The PDK used here is ASAP7 with modified .lib files: the timing, capacitance and power values were changed, while the .lef, .gds and wire RC files are unchanged. All results below are for the modified .lib, and differ from what the original PDK gives.

--- src/rtl/image_buffer_writer.sv ---
// Producer side of the ping-pong image BRAM: writes one pixel per word into alternating
// buffers, starts the reader per completed image and frees buffers on the reader's done.
module image_buffer_writer #(
   parameter int unsigned NUM_PIXELS = 784,
   parameter logic [31:0] BASE_ADDR1 = 32'hB000_0000,
   parameter logic [31:0] BASE_ADDR2 = 32'hB000_1000
) (
   input  logic        clk,
   input  logic        reset,
   input  logic [7:0]  pixel_i,
   input  logic        pixel_valid_i,
   output logic        pixel_ready_o,
   output logic        bram_we,
   output logic [31:0] bram_address,
   output logic [31:0] bram_wdata,
   output logic        start_o,
   input  logic        image_done_i,
   output logic        err_o
);

   typedef enum logic {FILL, STALL} state_t;

   localparam logic [9:0] LAST_PIXEL = 10'(NUM_PIXELS - 1);

   state_t     state, state_next;
   logic [1:0] full, full_next;
   logic       wr_sel, wr_sel_next;
   logic       rd_sel, rd_sel_next;
   logic       reader_busy, reader_busy_next;
   logic [9:0] pix_cnt, pix_cnt_next;
   logic       start_next, err_next;
   logic       accept;

   always_ff @(posedge clk or posedge reset) begin
      if (reset) begin
         state       <= FILL;
         full        <= '0;
         wr_sel      <= 1'b0;
         rd_sel      <= 1'b0;
         reader_busy <= 1'b0;
         pix_cnt     <= '0;
         start_o     <= 1'b0;
         err_o       <= 1'b0;
      end else begin
         state       <= state_next;
         full        <= full_next;
         wr_sel      <= wr_sel_next;
         rd_sel      <= rd_sel_next;
         reader_busy <= reader_busy_next;
         pix_cnt     <= pix_cnt_next;
         start_o     <= start_next;
         err_o       <= err_next;
      end
   end

   // Freeing (rd_sel) and filling (wr_sel) the same edge never collide: the writer only
   // completes into a buffer the reader is not holding.
   always_comb begin
      full_next        = full;
      wr_sel_next      = wr_sel;
      rd_sel_next      = rd_sel;
      reader_busy_next = reader_busy;
      pix_cnt_next     = pix_cnt;
      start_next       = 1'b0;
      err_next         = err_o;

      if (accept) begin
         if (pix_cnt == LAST_PIXEL) begin
            pix_cnt_next      = '0;
            full_next[wr_sel] = 1'b1;
            wr_sel_next       = ~wr_sel;
         end else begin
            pix_cnt_next = pix_cnt + 10'd1;
         end
      end

      if (image_done_i) begin
         if (reader_busy) begin
            full_next[rd_sel] = 1'b0;
            rd_sel_next       = ~rd_sel;
            reader_busy_next  = 1'b0;
         end else begin
            err_next = 1'b1;
         end
      end

      if (full[rd_sel] && !reader_busy && !start_o) begin
         start_next       = 1'b1;
         reader_busy_next = 1'b1;
      end

      state_next = full_next[wr_sel_next] ? STALL : FILL;
   end

   always_comb begin
      pixel_ready_o = (state == FILL);
      accept        = pixel_valid_i && (state == FILL);
      bram_we       = 1'b0;
      bram_address  = '0;
      bram_wdata    = '0;
      if (accept) begin
         bram_we      = 1'b1;
         bram_address = (wr_sel ? BASE_ADDR2 : BASE_ADDR1) + {20'b0, pix_cnt, 2'b00};
         bram_wdata   = {24'b0, pixel_i};
      end
   end

endmodule

--- config.mk ---
export PLATFORM = asap7
export DESIGN_NAME = image_buffer_writer
export DESIGN_NICKNAME = d
export VERILOG_FILES = /design/src/rtl/image_buffer_writer.sv
export SDC_FILE = /design/constraint.sdc
export NUM_CORES = 1
export LEC_CHECK = 0
export BUFFER_PORTS_ARGS = -buffer_cell BUFx3_ASAP7_75t_R
export CAP_MARGIN = 20
export CORE_ASPECT_RATIO = 1.5
export CORE_UTILIZATION = 50
export CORNER = TC
export CTS_BUF_LIST = BUFx4_ASAP7_75t_R
export CTS_CLUSTER_SIZE = 40
export DETAILED_ROUTE_END_ITERATION = 7
export GPL_ROUTABILITY_DRIVEN = 1
export PLACE_DENSITY_LB_ADDON = 0.15
export SLEW_MARGIN = 10
export SYNTH_ARGS = -nofsm -noshare
export SYNTH_HDL_FRONTEND = slang
export SYNTH_SLANG_ARGS = --single-unit
export TC_NLDM_LIB_FILES = /design/modified/asap7sc7p5t_AO_RVT_TT_nldm_211120.lib /design/modified/asap7sc7p5t_INVBUF_RVT_TT_nldm_220122.lib /design/modified/asap7sc7p5t_OA_RVT_TT_nldm_211120.lib /design/modified/asap7sc7p5t_SIMPLE_RVT_TT_nldm_211120.lib /design/modified/asap7sc7p5t_SEQ_RVT_TT_nldm_220123.lib
--- constraint.sdc ---
# times in ps, capacitances in fF
create_clock -name clk -period 400 [get_ports clk]
set_input_delay 80 -clock clk [delete_from_list [all_inputs] [get_ports clk]]
set_output_delay 80 -clock clk [all_outputs]
set_load 2 [all_outputs]
--- asap7_excerpts/config.mk ---
# From asap7/config.mk (excerpt)
# A value set with ?= is a default, which the design's own settings replace.
export DONT_USE_CELLS          = *x1p*_ASAP7* *xp*_ASAP7*
export DONT_USE_CELLS          += SDF* ICG*
export MIN_ROUTING_LAYER       ?= M2
export MIN_CLK_ROUTING_LAYER   ?= M4
export MAX_ROUTING_LAYER       ?= M7
--- asap7_excerpts/tech.lef ---
# From asap7/lef/asap7_tech_1x_201209.lef (excerpt)
LAYER M2
  TYPE ROUTING ;
  DIRECTION HORIZONTAL ;
  WIDTH 0.018 ;
  PITCH 0.045 0.036 ;
END M2
LAYER M3
  TYPE ROUTING ;
  DIRECTION VERTICAL ;
  PITCH 0.036 ;
  WIDTH 0.018 ;
END M3
LAYER M4
  TYPE ROUTING ;
  DIRECTION HORIZONTAL ;
  PITCH 0.048 ;
  WIDTH 0.024 ;
END M4
LAYER M5
  TYPE ROUTING ;
  DIRECTION VERTICAL ;
  PITCH 0.048 ;
  WIDTH 0.024 ;
END M5
LAYER M6
  TYPE ROUTING ;
  DIRECTION HORIZONTAL ;
  PITCH 0.064 ;
  WIDTH 0.032 ;
END M6
LAYER M7
  TYPE ROUTING ;
  DIRECTION VERTICAL ;
  PITCH 0.064 ;
  WIDTH 0.032 ;
  TYPE ROUTING ;
  DIRECTION VERTICAL ;
END M7
# From asap7/lef/asap7sc7p5t_28_R_1x_220121a.lef (excerpt)
SITE asap7sc7p5t
  CLASS CORE ;
  SIZE 0.054 BY 0.270 ;
END asap7sc7p5t
--- asap7_excerpts/setRC.tcl ---
# From asap7/setRC.tcl (excerpt)
# Resistance in kohm and capacitance in fF, per um of wire. Final timing uses extracted values instead.
set_layer_rc -layer M2 -resistance 4.62311E-02 -capacitance 1.84542E-01
set_layer_rc -layer M3 -resistance 3.63251E-02 -capacitance 1.53955E-01
set_layer_rc -layer M4 -resistance 2.03083E-02 -capacitance 1.89434E-01
set_layer_rc -layer M5 -resistance 1.93005E-02 -capacitance 1.71593E-01
set_layer_rc -layer M6 -resistance 1.18619E-02 -capacitance 1.76146E-01
set_layer_rc -layer M7 -resistance 1.25311E-02 -capacitance 1.47030E-01
set_wire_rc -signal -resistance 3.23151E-02 -capacitance 1.73323E-01
set_wire_rc -clock -resistance 5.13971E-02 -capacitance 1.44549E-01
--- asap7_excerpts/modified/cells.lib ---
/* modified .lib: these are not the original PDK's values */
/* An excerpt, not the whole library; the values are the modified ones that the flow read. Cells:
   for some kinds of gate, the type with the most total area after synthesis (run 1). It also covers
   part of the worst setup path after synthesis (run 1). Delay tables are given for some arcs of
   that path, cut to the rows and columns near its slews and loads. The other tables are samples,
   cut to their first index points. All files have the units and conditions of the first. Other
   cells, attributes and tables are omitted. */
/* /design/modified/asap7sc7p5t_AO_RVT_TT_nldm_211120.lib (modified) */
library (asap7sc7p5t_AO_RVT_TT_nldm_211120) {
  delay_model : table_lookup;
  capacitive_load_unit (1,ff);
  leakage_power_unit : "1pW";
  time_unit : "1ps";
  voltage_unit : "1V";
  nom_voltage : 0.7;
  lu_table_template (delay_template_7x7_x1) {
    variable_1 : input_net_transition;
    variable_2 : total_output_net_capacitance;
  }
  cell (AO21x1_ASAP7_75t_R) {
    area : 0.08748;
    leakage_power () {
      value : 92.2131;
    }
    pin (Y) {
      direction : output;
      function : "(A1 * A2) + (B)";
      timing () {
        related_pin : "A1";
        timing_sense : positive_unate;
        timing_type : combinational;
        cell_rise (delay_template_7x7_x1) {
          index_1 ("5, 10");
          index_2 ("0.72, 1.44");
          values ( \
            "11.1068, 13.2868", \
            "11.8448, 14.0237" \
          );
        }
      }
    }
    pin (A1) {
      direction : input;
      capacitance : 0.472621;
    }
    pin (A2) {
      direction : input;
      capacitance : 0.484517;
    }
    pin (B) {
      direction : input;
      capacitance : 0.485126;
    }
  }
}
/* /design/modified/asap7sc7p5t_INVBUF_RVT_TT_nldm_220122.lib (modified) */
library (asap7sc7p5t_INVBUF_RVT_TT_nldm_211120) {
  lu_table_template (delay_template_7x7_x1) {
    variable_1 : input_net_transition;
    variable_2 : total_output_net_capacitance;
  }
  power_lut_template (power_template_7x7_x1) {
    variable_1 : input_transition_time;
    variable_2 : total_output_net_capacitance;
  }
  cell (BUFx2_ASAP7_75t_R) {
    area : 0.0729;
    leakage_power () {
      value : 61.3917;
    }
    pin (Y) {
      direction : output;
      function : "A";
      timing () {
        related_pin : "A";
        timing_sense : positive_unate;
        timing_type : combinational;
        cell_rise (delay_template_7x7_x1) {
          index_1 ("10, 20, 40");
          index_2 ("5.76, 11.52, 23.04");
          values ( \
            "34.3409, 48.265, 75.889", \
            "38.1575, 52.0783, 79.7594", \
            "44.9187, 58.899, 86.5092" \
          );
        }
      }
      internal_power () {
        related_pin : "A";
        rise_power (power_template_7x7_x1) {
          index_1 ("5, 10, 20");
          index_2 ("1.44, 2.88");
          values ( \
            "0.161627, 0.169357", \
            "0.158238, 0.165325", \
            "0.151182, 0.155706" \
          );
        }
      }
    }
    pin (A) {
      direction : input;
      capacitance : 0.464823;
    }
  }
  cell (BUFx6f_ASAP7_75t_R) {
    area : 0.1458;
    pin (Y) {
      direction : output;
      function : "A";
      timing () {
        related_pin : "A";
        timing_sense : positive_unate;
        timing_type : combinational;
        cell_fall (delay_template_7x7_x1) {
          index_1 ("20, 40, 80");
          index_2 ("2.88, 5.76");
          values ( \
            "25.7251, 28.4095", \
            "33.0012, 35.8188", \
            "43.05, 46.1171" \
          );
        }
      }
    }
    pin (A) {
      direction : input;
      capacitance : 1.0465;
    }
  }
  cell (INVx1_ASAP7_75t_R) {
    area : 0.04374;
    leakage_power () {
      value : 28.6489;
    }
    pin (Y) {
      direction : output;
      function : "!A";
      timing () {
        related_pin : "A";
        timing_sense : negative_unate;
        timing_type : combinational;
        cell_rise (delay_template_7x7_x1) {
          index_1 ("5, 10, 20");
          index_2 ("0.72, 1.44");
          values ( \
            "7.04529, 10.0381", \
            "8.87335, 11.8482", \
            "11.8251, 15.574" \
          );
        }
      }
    }
    pin (A) {
      direction : input;
      capacitance : 0.613729;
    }
  }
}
/* /design/modified/asap7sc7p5t_OA_RVT_TT_nldm_211120.lib (modified) */
library (asap7sc7p5t_OA_RVT_TT_nldm_211120) {
  lu_table_template (delay_template_7x7_x1) {
    variable_1 : input_net_transition;
    variable_2 : total_output_net_capacitance;
  }
  cell (OAI21x1_ASAP7_75t_R) {
    area : 0.11664;
    leakage_power () {
      value : 100.861;
    }
    pin (Y) {
      direction : output;
      function : "(!A1 * !A2) + (!B)";
      timing () {
        related_pin : "A1";
        timing_sense : negative_unate;
        timing_type : combinational;
        cell_rise (delay_template_7x7_x1) {
          index_1 ("5, 10");
          index_2 ("0.72, 1.44");
          values ( \
            "8.47191, 10.8087", \
            "9.71585, 12.0761" \
          );
        }
      }
    }
    pin (A1) {
      direction : input;
      capacitance : 0.901044;
    }
    pin (A2) {
      direction : input;
      capacitance : 0.771523;
    }
    pin (B) {
      direction : input;
      capacitance : 1.01306;
    }
  }
}
/* /design/modified/asap7sc7p5t_SIMPLE_RVT_TT_nldm_211120.lib (modified) */
library (asap7sc7p5t_SIMPLE_RVT_TT_nldm_211120) {
  lu_table_template (delay_template_7x7_x1) {
    variable_1 : input_net_transition;
    variable_2 : total_output_net_capacitance;
  }
  power_lut_template (power_template_7x7_x1) {
    variable_1 : input_transition_time;
    variable_2 : total_output_net_capacitance;
  }
  cell (AND3x1_ASAP7_75t_R) {
    area : 0.08748;
    leakage_power () {
      value : 53.4028;
    }
    pin (Y) {
      direction : output;
      function : "(A * B * C)";
      timing () {
        related_pin : "A";
        timing_sense : positive_unate;
        timing_type : combinational;
        cell_rise (delay_template_7x7_x1) {
          index_1 ("5, 10");
          index_2 ("0.72, 1.44");
          values ( \
            "22.1222, 25.9425", \
            "23.431, 27.299" \
          );
        }
      }
    }
    pin (A) {
      direction : input;
      capacitance : 0.489497;
    }
    pin (B) {
      direction : input;
      capacitance : 0.459002;
    }
    pin (C) {
      direction : input;
      capacitance : 0.458401;
    }
  }
  cell (NAND2x1_ASAP7_75t_R) {
    area : 0.08748;
    leakage_power () {
      value : 41.9683;
    }
    pin (Y) {
      direction : output;
      function : "(!A) + (!B)";
    }
    pin (A) {
      direction : input;
      capacitance : 0.881263;
    }
    pin (B) {
      direction : input;
      capacitance : 0.881395;
    }
  }
  cell (NAND2x2_ASAP7_75t_R) {
    area : 0.1458;
    pin (Y) {
      direction : output;
      function : "(!A) + (!B)";
      timing () {
        related_pin : "A";
        timing_sense : negative_unate;
        timing_type : combinational;
        cell_rise (delay_template_7x7_x1) {
          index_1 ("10, 20");
          index_2 ("2.88, 5.76");
          values ( \
            "17.6955, 24.6502", \
            "22.0542, 28.9524" \
          );
        }
      }
    }
    pin (A) {
      direction : input;
      capacitance : 1.71062;
    }
    pin (B) {
      direction : input;
      capacitance : 1.81517;
    }
  }
  cell (NOR2x1_ASAP7_75t_R) {
    area : 0.08748;
    leakage_power () {
      value : 63.1884;
    }
    pin (Y) {
      direction : output;
      function : "(!A * !B)";
      timing () {
        related_pin : "B";
        timing_sense : negative_unate;
        timing_type : combinational;
        cell_fall (delay_template_7x7_x1) {
          index_1 ("40, 80");
          index_2 ("0.72, 1.44, 2.88, 5.76");
          values ( \
            "14.3616, 18.3999, 24.632, 34.2102", \
            "18.9771, 24.4029, 32.9981, 45.7804" \
          );
        }
      }
      internal_power () {
        related_pin : "B";
        rise_power (power_template_7x7_x1) {
          index_1 ("5, 10");
          index_2 ("0.72, 1.44");
          values ( \
            "0.191588, 0.195343", \
            "0.185514, 0.191292" \
          );
        }
      }
    }
    pin (A) {
      direction : input;
      capacitance : 0.881197;
    }
    pin (B) {
      direction : input;
      capacitance : 0.895118;
    }
  }
  cell (OR4x1_ASAP7_75t_R) {
    area : 0.10206;
    leakage_power () {
      value : 70.1733;
    }
    pin (Y) {
      direction : output;
      function : "(A) + (B) + (C) + (D)";
      timing () {
        related_pin : "A";
        timing_sense : positive_unate;
        timing_type : combinational;
        cell_rise (delay_template_7x7_x1) {
          index_1 ("5, 10");
          index_2 ("0.72, 1.44");
          values ( \
            "10.9322, 13.4154", \
            "12.305, 14.7765" \
          );
        }
      }
    }
    pin (A) {
      direction : input;
      capacitance : 0.721372;
    }
    pin (B) {
      direction : input;
      capacitance : 0.667745;
    }
    pin (C) {
      direction : input;
      capacitance : 0.66281;
    }
    pin (D) {
      direction : input;
      capacitance : 0.686351;
    }
  }
  cell (TIEHIx1_ASAP7_75t_R) {
    area : 0.04374;
    leakage_power () {
      value : 0.657625;
    }
    pin (H) {
      direction : output;
      function : "1";
    }
  }
  cell (XOR2x2_ASAP7_75t_R) {
    area : 0.16038;
    leakage_power () {
      value : 177.078;
    }
    pin (Y) {
      direction : output;
      function : "(A * !B) + (!A * B)";
      timing () {
        related_pin : "A";
        timing_sense : positive_unate;
        timing_type : combinational;
        when : "!B";
        cell_rise (delay_template_7x7_x1) {
          index_1 ("5, 10");
          index_2 ("1.44, 2.88");
          values ( \
            "20.3816, 23.8383", \
            "21.449, 24.9032" \
          );
        }
      }
    }
    pin (A) {
      direction : input;
      capacitance : 1.04975;
    }
    pin (B) {
      direction : input;
      capacitance : 1.10812;
    }
  }
}
/* /design/modified/asap7sc7p5t_SEQ_RVT_TT_nldm_220123.lib (modified) */
library (asap7sc7p5t_SEQ_RVT_TT_nldm_220123) {
  lu_table_template (delay_template_7x7) {
    variable_1 : input_net_transition;
    variable_2 : total_output_net_capacitance;
  }
  power_lut_template (passive_power_template_7x1) {
    variable_1 : input_transition_time;
  }
  cell (DFFASRHQNx1_ASAP7_75t_R) {
    area : 0.37908;
    leakage_power () {
      value : 138.506;
    }
    pin (QN) {
      direction : output;
      function : "IQN";
      timing () {
        related_pin : "CLK";
        timing_sense : non_unate;
        timing_type : rising_edge;
        cell_fall (delay_template_7x7) {
          index_1 ("5, 10, 20");
          index_2 ("2.88, 5.76");
          values ( \
            "73.2655, 87.9034", \
            "75.1505, 89.7882", \
            "78.8138, 93.4541" \
          );
        }
      }
    }
    pin (CLK) {
      direction : input;
      capacitance : 0.546221;
      internal_power () {
        when : "(!D * !RESETN * !SETN * !QN)";
        rise_power (passive_power_template_7x1) {
          index_1 ("5, 10, 20");
          values ( \
            "0.149528, 0.1479, 0.145168" \
          );
        }
      }
    }
    pin (D) {
      direction : input;
      capacitance : 0.662781;
    }
    pin (RESETN) {
      direction : input;
      capacitance : 0.872952;
    }
    pin (SETN) {
      direction : input;
      capacitance : 1.27375;
    }
    ff (IQN,IQNN) {
      clear : "!SETN";
      clocked_on : "CLK";
      next_state : "!D";
      preset : "!RESETN";
    }
  }
}
# results with the modified .lib
Use of the excerpt's cells after synthesis (run 1) --
Instances and area:
- DFFASRHQNx1 | count 18, area 6.823 um^2
- BUFx2 | count 48, area 3.499 um^2
- NOR2x1 | count 14, area 1.225 um^2
- AND3x1 | count 13, area 1.137 um^2
- XOR2x2 | count 4, area 0.642 um^2
- INVx1 | count 13, area 0.569 um^2
- BUFx6f | count 3, area 0.437 um^2
- AO21x1 | count 4, area 0.350 um^2
- OR4x1 | count 3, area 0.306 um^2
- NAND2x1 | count 3, area 0.262 um^2
- OAI21x1 | count 2, area 0.233 um^2
- NAND2x2 | count 1, area 0.146 um^2
- TIEHIx1 | count 1, area 0.044 um^2
- types not in the excerpt (11) | count 20, area 2.187 um^2
- all cells | count 147, area 17.860 um^2

Slew, load and delay along the worst setup path after synthesis (run 1) --
Ideal clock, no wire load.
Launch: path type register to output, launch clock arrival 0.0 ps
Arcs:
- DFFASRHQNx1 | arc CLK->QN, edges rise->fall, input slew 0.0 ps, load 3.05 fF, arc delay 72.2 ps, arrival at the output 72.2 ps
- BUFx6f | arc A->Y, edges fall->fall, input slew 42.8 ps, load 5.56 fF, arc delay 36.3 ps, arrival at the output 108.6 ps
- NAND2x2 | arc A->Y, edges fall->rise, input slew 14.8 ps, load 5.64 fF, arc delay 26.4 ps, arrival at the output 135.0 ps
- BUFx2 | arc A->Y, edges rise->rise, input slew 37.9 ps, load 8.95 fF, arc delay 51.9 ps, arrival at the output 186.9 ps
- NOR2x1 | arc B->Y, edges rise->fall, input slew 52.0 ps, load 2.00 fF, arc delay 22.9 ps, arrival at the output 209.8 ps
At the end point: arrival 209.8 ps, required time 320.0 ps, slack 110.2 ps

# results with the modified .lib
==> out/metrics.yaml, run 1 <==
global_routing:
  grt_pass1_vias: 1135
  grtUsageTotal_pct: 6.53
  overflow: 0
  grt_pass1_wl_um: 548
  grt_max_degree: 19
setup_path:
  crit_path_start_kind: "flip-flop"
  path_cells: "NAND2x2 > BUFx6f > NOR2x1 > BUFx3"
  slowest_stage: "DFFASRHQNx1"
  crit_family: "flip-flops"
  r2r_start: "state$_DFF_PP0_"
  cpPeakStageDelay_ps: 100
  endpoint_kind: "output pin"
  cp.required_ps: 320
  crit_arrival_ps: 283
  cp_max_fo: 10
  path_buf_inv: 2
  cp-startpoint: "state$_DFF_PP0_"
  critPathKind: "flip-flop to output pin"
timing:
  rsz0062_at_grt: "no"
  fmaxAchievable_mhz: 2760
  hold_violations: 0
  drv_slew: 0
  final.setup.worst_slack_ps: 37.4
  max_slew_margin_pct: 44.5
  setup_tns_ps: 0
  worstMarginPinSlew_ps: 178
  final.min_clock_period_ps: 363
  skew_ps: 3.04
  setup_viol: 0
  fin_crit_sh_pct: 90.7
final_layout:
  antenna_cells: 0
  drive_gt1_share_pct: 30.7
  fillers: 209
  area_growth_pct: 23.1
  fin_nets: 212
floorplanning:
  dieArea_um2: 64.1
  start_util_pct: 52.9
  die_h_um: 9.32
  die_x_um: 6.88
  rows: 26
  io_pins: 80
  core_area_um2: 33.7
worst_hold_path:
  min_path_type: "input pin to flip-flop"
  hp-start: "image_done_i"
detailed_routing:
  wl_per_cell_um: 1.39
  routed_wl_um: 349
  drc_errors: 0
  m2_length_um: 123
  via_per_inst: 4.88
  wl_m4_um: 31
  dr_wl_m3_um: 165
  num_vias: 1224
  antenna_left: 0
  drtPass1Iterations: 2
  drtIter0Drc: 1
yosys:
  yosysWarningCount: 1
  yosysTopAreaCell: "DFFASRHQNx1"
  syn_area_um2: 17.9
  synth.avg_cell_area_um2: 0.121
  synth.top_cells.by_count: "BUFx2, DFFASRHQNx1, NOR2x1, AND3x1, INVx1"
  synth_most_common_cell: "BUFx2"
  ys_ff_latch: 18
  ys_types: 24
  syn-instance-count: 147
  synth_top_cell_area_share_pct: 38.2
  yosysSeqAreaShare_pct: 38.2
  synthFlopType: "DFFASRHQNx1"
  synthArstFlopShare_pct: 100
  synth.area.top_cells: "DFFASRHQNx1, BUFx2, NOR2x1"
power:
  power.leakage_uw: 0.00825
  ir_drop_mv: 3.78
  powerDensity_nw_per_um2: 9360
clocking:
  cts.sinks: 18
  cts_tree: "done"
  ctsHoldBuffers: 0
  cts.reportedPaths.clkPinSlew_ps: 27
  cts_setup_buffers: 0
  cts_htree_levels: 1
  cts_root_buffer: "BUFx4"
  cts_repair_resize_count: 0
  cts_buffers: 3
  clock_path_buffers: 2
  insertion_delay_ps: 63
job:
  max-cap-violations: 0
place:
  pre_cts_ws_ps: 83.2
  port-buffer-count: 37
  dpl.hpwl_um: 294
  gp_congestion: 0.514
outcome:
  status: "completed"
==> cell usage in the layout, fill, tap and decap left out, drive strengths merged <==
cell type,synthesis,routed
XNOR2,4,4
AND3,13,13
TIELO,1,42
INV,13,14
NAND2,4,4
OR4,3,3
NOR2,14,14
AND2,3,3
TIEHI,1,18
AO221,1,1
AND4,1,1
OR3,3,3
XOR2,4,4
OA211,1,1
OR5,2,2
OA21,1,1
OR2,3,3
AO21,4,4
DFFASRHQN,18,18
OAI21,2,2
BUF,51,44
==> per-layer routing <==
metal	up-vias	share of wire [%]	GRT usage, %
M1	459	-	-
M2	603	35	13.2
M3	117	47	12.9
M4	45	8.9	2.34
M5	0	8.3	3.48
M6	0	0	0
M7	-	0	0
==> worst reg2reg max path: cells and delay by family (launching register included) <==
family                 cells  stage delay, ps
AO/OA/AOI/OAI              1              18
AND/OR/NAND/NOR            3             104
buffers and inverters      1              39
flip-flops                 1              99
XOR/XNOR                   1              25
==> sequential cells by signal (all words and copies together), names as in the netlist <==
signal       count
state            1
err_o            1
wr_sel           1
pix_cnt         10
start_o          1
rd_sel           1
full             2
reader_busy      1
==> through the flow <==
stage | power (uW) | hold WS (ps) | instance area, um2 | std cells | utilization (%)
after detailed placement | 171 | 66.1 | 21.2 | 243 | 62.9
after global routing | 215 | 26.9 | 22.0 | 251 | 65.2
after floorplan | 154 | 71.4 | 20.4 | 205 | -
after CTS | 202 | 27.5 | 21.6 | 247 | 64.0
after global placement | 168 | 65.8 | 21.2 | 243 | 62.9
final | 206 | 28.2 | 22.0 | 251 | 65.2
==> cell type report <==
type | instances | area, um2 | area share (%)
multi-input cells | 63 | 6.44 | 29.3
well taps | 52 | 1.52 | 6.90
clock buffers | 3 | 0.306 | 1.39
flip-flops and latches | 18 | 6.82 | 31.0
clock inverters | 1 | 0.0583 | 0.265
inverters | 13 | 0.569 | 2.59
tie cells | 60 | 2.62 | 11.9
repair buffers | 41 | 3.65 | 16.6
==> cell families (layout without fill, tap and decap cells) <==
logic type             Yosys count  after routing  synth area share, %
flip-flops                      18             18                 38.2
buffers and inverters           64             58                 25.2
AND/OR/NAND/NOR                 46             46                 23.5
XOR/XNOR                         8              8                 7.27
AO/OA/AOI/OAI                    9              9                 5.31
other                            2             60                0.490
==> final timing paths <==
path / end / slack, ps / cells past startpoint
worst max-delay path: bram_address[9] / 37 / 4
worst min-delay path: err_o$_DFFE_PP0P_ / 28 / 2
worst max register to register: state$_DFF_PP0_ / 101 / 6
worst min register to register: err_o$_DFFE_PP0P_ / 65 / 2
max in group asynchronous: reader_busy$_DFFE_PP0P_ / 314 / 2
min in group asynchronous: pix_cnt[7]$_DFFE_PP0P_ / 53 / 2
==> report_power, final <==
part	internal, uW	total, uW	switching (uW)
Sequential	41.0	69.6	28.6
Combinational	53.8	105	50.8
Clock	13.1	31.6	18.5
Total	108	206	97.9
Note: power is estimated with default switching activity, not from simulation.
==> run 2, diff against run 1 <==
--- a/config.mk
+++ b/config.mk
@@ -7,8 +7,10 @@
 export LEC_CHECK = 0
 export BUFFER_PORTS_ARGS = -buffer_cell BUFx3_ASAP7_75t_R
 export CAP_MARGIN = 20
+export CELL_PAD_IN_SITES_DETAIL_PLACEMENT = 1
+export CELL_PAD_IN_SITES_GLOBAL_PLACEMENT = 1
 export CORE_ASPECT_RATIO = 1.5
-export CORE_UTILIZATION = 50
+export CORE_UTILIZATION = 36
 export CORNER = TC
 export CTS_BUF_LIST = BUFx4_ASAP7_75t_R
 export CTS_CLUSTER_SIZE = 40
# results with the modified .lib
==> out/metrics.yaml, run 2 (synthesis results as in run 1) <==
timing:
  setup_tns_ps: 0
  rsz0062_at_grt: "no"
  fin_crit_sh_pct: 90.3
  skew_ps: 2.67
  drv_slew: 0
  setup_viol: 0
  final.min_clock_period_ps: 361
  hold_violations: 0
  fmaxAchievable_mhz: 2770
  worstMarginPinSlew_ps: 177
  max_slew_margin_pct: 44.7
  final.setup.worst_slack_ps: 38.7
clocking:
  cts.reportedPaths.clkPinSlew_ps: 25
  cts_root_buffer: "BUFx4"
  clock_path_buffers: 2
  ctsHoldBuffers: 0
  cts.sinks: 18
  cts_tree: "done"
  cts_htree_levels: 1
  cts_buffers: 3
  insertion_delay_ps: 62
  cts_repair_resize_count: 0
detailed_routing:
  drtIter0Drc: 18
  num_vias: 1245
  wl_per_cell_um: 1.45
  drtPass1Iterations: 2
  via_per_inst: 4.79
  drc_errors: 0
  antenna_left: 0
  routed_wl_um: 377
global_routing:
  grt_pass1_vias: 1233
  grt_pass1_wl_um: 572
  overflow: 0
  grt_max_degree: 19
  grtUsageTotal_pct: 5.49
setup_path:
  r2r_start: "state$_DFF_PP0_"
  critPathKind: "flip-flop to output pin"
  cp-startpoint: "state$_DFF_PP0_"
  cp.required_ps: 320
  slowest_stage: "DFFASRHQNx1"
  endpoint_kind: "output pin"
  crit_arrival_ps: 281
  path_buf_inv: 2
  path_cells: "NAND2x2 > BUFx6f > NOR2x1 > BUFx3"
  crit_family: "flip-flops"
  cp_max_fo: 12
  cpPeakStageDelay_ps: 100
  crit_path_start_kind: "flip-flop"
place:
  pre_cts_ws_ps: 81.3
  port-buffer-count: 37
  gp_congestion: 0.504
  dpl.hpwl_um: 318
floorplanning:
  io_pins: 80
  rows: 31
  dieArea_um2: 82.4
  die_x_um: 7.75
  core_area_um2: 47.9
  die_h_um: 10.6
  start_util_pct: 37.3
final_layout:
  layout_common_cells: "TIELOx1, BUFx3, DFFASRHQNx1, TIEHIx1, NOR2x1"
  area_growth_pct: 24.4
  top_regs: "pix_cnt (10), full (2)"
  final_common_cell: "TIELOx1"
  antenna_cells: 0
  fin_nets: 212
  largest_reg_flops: 10
  drive_gt1_share_pct: 30.3
  regMostFlops: "pix_cnt"
power:
  power.leakage_uw: 0.00822
  powerDensity_nw_per_um2: 9190
  combPwrFrac_pct: 51.6
  ir_drop_mv: 4.00
  power_frac_seq_pct: 33.9
  intPower_uw: 108
  p_clk_share_pct: 14.5
  power_switching_share_pct: 47.3
  power_uw: 204
  p_sw_uw: 96.6
worst_hold_path:
  hp-start: "image_done_i"
  min_path_type: "input pin to flip-flop"
outcome:
  status: "completed"
job:
  max-cap-violations: 0
==> run 2: changes by cell type in the layout (fill, tap and decap cells not counted) <==
cell / change
INVx2: -1
==> run 2: power by group through the flow <==
| stage | Clock, uW | Combinational [uW] | Sequential (uW) |
|---|---|---|---|
| final | 29.6 | 105 | 69.2 |
| after global routing | 31.8 | 111 | 71.5 |
| after CTS | 30.8 | 101 | 69.6 |
| after detailed placement | 0 | 101 | 70.5 |
| after global placement | 0 | 99.4 | 69.7 |
| after floorplan | 0 | 91.7 | 62.3 |
==> run 2: metrics by stage <==
step                hold WS, ps  utilization (%)  instances  area [um2]
global placement           66.1             44.9        253        21.5
CTS                        27.8             45.5        256        21.8
floorplan                  71.4                -        205        20.4
detailed placement         66.8             44.9        253        21.5
finish                     29.0             46.4        260        22.2
global route               27.3             46.4        260        22.2
==> run 2: worst register-to-register path, delay by kind of cell (launching register included) <==
family | cells | stage delay [ps]
AO/OA/AOI/OAI | 1 | 18
XOR/XNOR | 1 | 25
buffers and inverters | 1 | 39
flip-flops | 1 | 99
AND/OR/NAND/NOR | 3 | 104
==> run 2: metal layers <==
layer | global-route usage (%) | wire length, um | vias to the layer above
M6 | 0 | 0 | 0
M7 | 0 | 0 | -
M5 | 3.42 | 32 | 0
M2 | 9.76 | 118 | 657
M3 | 10.9 | 180 | 94
M1 | - | - | 457
M4 | 2.93 | 46 | 37
==> run 2: final cells by class <==
class                      count  area, um2
tap                           62       1.81
fill                         392       25.7
multi-input combinational     63       6.44
timing repair buffer          41       3.65
inverter                      13      0.569
tie                           60       2.62
sequential                    18       6.82
clock buffer                   3      0.306
==> run 2: worst paths after layout <==
kind / endpoint / slack (ps) / cells after the start
worst min register to register: err_o$_DFFE_PP0P_ / 65 / 2
worst min-delay path: err_o$_DFFE_PP0P_ / 29 / 2
worst max-delay path: bram_address[10] / 39 / 4
worst max register to register: state$_DFF_PP0_ / 102 / 6
min in group asynchronous: full[1]$_DFF_PP0_ / 55 / 2
max in group asynchronous: pix_cnt[7]$_DFFE_PP0P_ / 313 / 2
==> run 2: what timing repair did <==
| action | CTS | global route |
|---|---|---|
| setup buffers | 0 | 4 |
| endpoints found under the setup margin | 0 | 4 |
| endpoints found under the hold margin | 0 | 0 |
==> run 3, diff against run 2 <==
--- a/config.mk
+++ b/config.mk
@@ -10,7 +10,7 @@
 export CELL_PAD_IN_SITES_DETAIL_PLACEMENT = 1
 export CELL_PAD_IN_SITES_GLOBAL_PLACEMENT = 1
 export CORE_ASPECT_RATIO = 1.5
-export CORE_UTILIZATION = 36
+export CORE_UTILIZATION = 35
 export CORNER = TC
 export CTS_BUF_LIST = BUFx4_ASAP7_75t_R
 export CTS_CLUSTER_SIZE = 40
# results with the modified .lib
==> out/metrics.yaml, run 3 (synthesis results as in run 1) <==
timing:
  fmaxAchievable_mhz: 2760
  setup_tns_ps: 0
  final.min_clock_period_ps: 362
  skew_ps: 3.03
  fin_crit_sh_pct: 90.5
  worstMarginPinSlew_ps: 183
  setup_viol: 0
  rsz0062_at_grt: "no"
  final.setup.worst_slack_ps: 38.2
  max_slew_margin_pct: 42.9
  drv_slew: 0
  whs_ps: 29.3
  hold_violations: 0
detailed_routing:
  antenna_left: 0
  drc_errors: 0
  via_per_inst: 4.73
  wl_per_cell_um: 1.46
  drtPass1Iterations: 3
  drtIter0Drc: 20
  routed_wl_um: 383
  num_vias: 1240
final_layout:
  register_area_um2: 6.82
  fillers: 378
  drive_gt1_share_pct: 30.3
  fin_nets: 212
  largest_reg_flops: 10
  top_regs: "pix_cnt (10), full (2)"
  antenna_cells: 0
  postLayoutCoreUtil_pct: 44.6
  multi_input_area_um2: 6.44
  final_common_cell: "TIELOx1"
  area_growth_pct: 24.7
  regMostFlops: "pix_cnt"
  layout_common_cells: "TIELOx1, BUFx3, DFFASRHQNx1, TIEHIx1, NOR2x1"
setup_path:
  reg2reg_depth: 7
  crit_arrival_ps: 282
  critPathKind: "flip-flop to output pin"
  crit_path_start_kind: "flip-flop"
  crit_family: "flip-flops"
  slowest_stage: "DFFASRHQNx1"
  cp_max_fo: 11
  path_cells: "NAND2x2 > BUFx6f > NOR2x1 > BUFx3"
  cpPeakStageDelay_ps: 100
  worst-path-stages: 4
  path_buf_inv: 2
  endpoint_kind: "output pin"
  cp.required_ps: 320
  r2r_start: "state$_DFF_PP0_"
  reg2reg_setup_slack_ps: 85
  r2r-end: "pix_cnt[8]$_DFFE_PP0P_"
clocking:
  cts.sinks: 18
  cts_root_buffer: "BUFx4"
  insertion_delay_ps: 63
  cts_setup_buffers: 0
  clock_path_buffers: 2
  cts_repair_resize_count: 0
  ctsHoldBuffers: 0
  cts_tree: "done"
  cts_buffers: 3
  cts.reportedPaths.clkPinSlew_ps: 26
  cts_htree_levels: 1
floorplanning:
  rows: 32
  io_pins: 80
  die_h_um: 10.7
  dieArea_um2: 84.2
  start_util_pct: 35.8
  die_x_um: 7.83
  core_area_um2: 49.9
power:
  power.leakage_uw: 0.00822
  ir_drop_mv: 3.18
  powerDensity_nw_per_um2: 9170
place:
  pre_cts_ws_ps: 80.2
  port-buffer-count: 37
  dpl.hpwl_um: 322
  gp_congestion: 0.498
outcome:
  status: "completed"
worst_hold_path:
  worstHoldEndpoint: "err_o$_DFFE_PP0P_"
  min_path_type: "input pin to flip-flop"
  hp-start: "image_done_i"
  whs_path_depth: 2
global_routing:
  overflow: 0
  grt_max_degree: 19
  grt_pass1_vias: 1243
  grt_pass1_wl_um: 582
  grtUsageTotal_pct: 5.55
job:
  max-cap-violations: 0
run 3: report_power, final:
| part | leakage [uW] | internal, uW | switching, uW |
|---|---|---|---|
| clock network | 0.000161 | 12.7 | 17.2 |
| logic | 0.00660 | 53.8 | 51.1 |
| registers | 0.00147 | 41.0 | 28.5 |
| total | 0.00822 | 108 | 96.8 |
run 3: per-stage QoR:
| stage | total power [uW] | cells | instance area (um2) |
|---|---|---|---|
| after floorplan | 154 | 205 | 20.4 |
| after global placement | 170 | 255 | 21.6 |
| after detailed placement | 172 | 255 | 21.6 |
| after CTS | 202 | 258 | 21.9 |
| after global routing | 215 | 262 | 22.3 |
| final | 204 | 262 | 22.3 |
run 3: how the worst max path moves through the flow:
stage	start	endpoint
CTS	state$_DFF_PP0_	bram_address[28]
floorplan	state$_DFF_PP0_	bram_address[10]
finish	state$_DFF_PP0_	bram_address[9]
global route	state$_DFF_PP0_	bram_address[9]
detailed placement	state$_DFF_PP0_	bram_address[28]
global placement	state$_DFF_PP0_	bram_address[31]
run 3: metal layers:
| layer | wire, um | GRT usage, % | vias to the layer above |
|---|---|---|---|
| M3 | 177 | 10.7 | 109 |
| M5 | 34 | 3.77 | 0 |
| M2 | 126 | 10.2 | 634 |
| M6 | 0 | 0 | 0 |
| M7 | 0 | 0 | - |
| M4 | 45 | 2.79 | 40 |
| M1 | - | - | 457 |
run 3: layout make-up:
| cell class | instances | share of cell area, % |
|---|---|---|
| clock buffers | 3 | 1.37 |
| inverters | 13 | 2.55 |
| multi-input cells | 63 | 28.9 |
| flip-flops and latches | 18 | 30.6 |
| well taps | 64 | 8.38 |
| tie cells | 60 | 11.8 |
| repair buffers | 41 | 16.4 |
run 3: worst register-to-register path: cells and delay by family (launching register included):
kind	cells	stage delay, ps
AOI/OAI and AO/OA	1	10
buffers and inverters	2	68
DFF	1	99
and+or+nand+nor	4	121
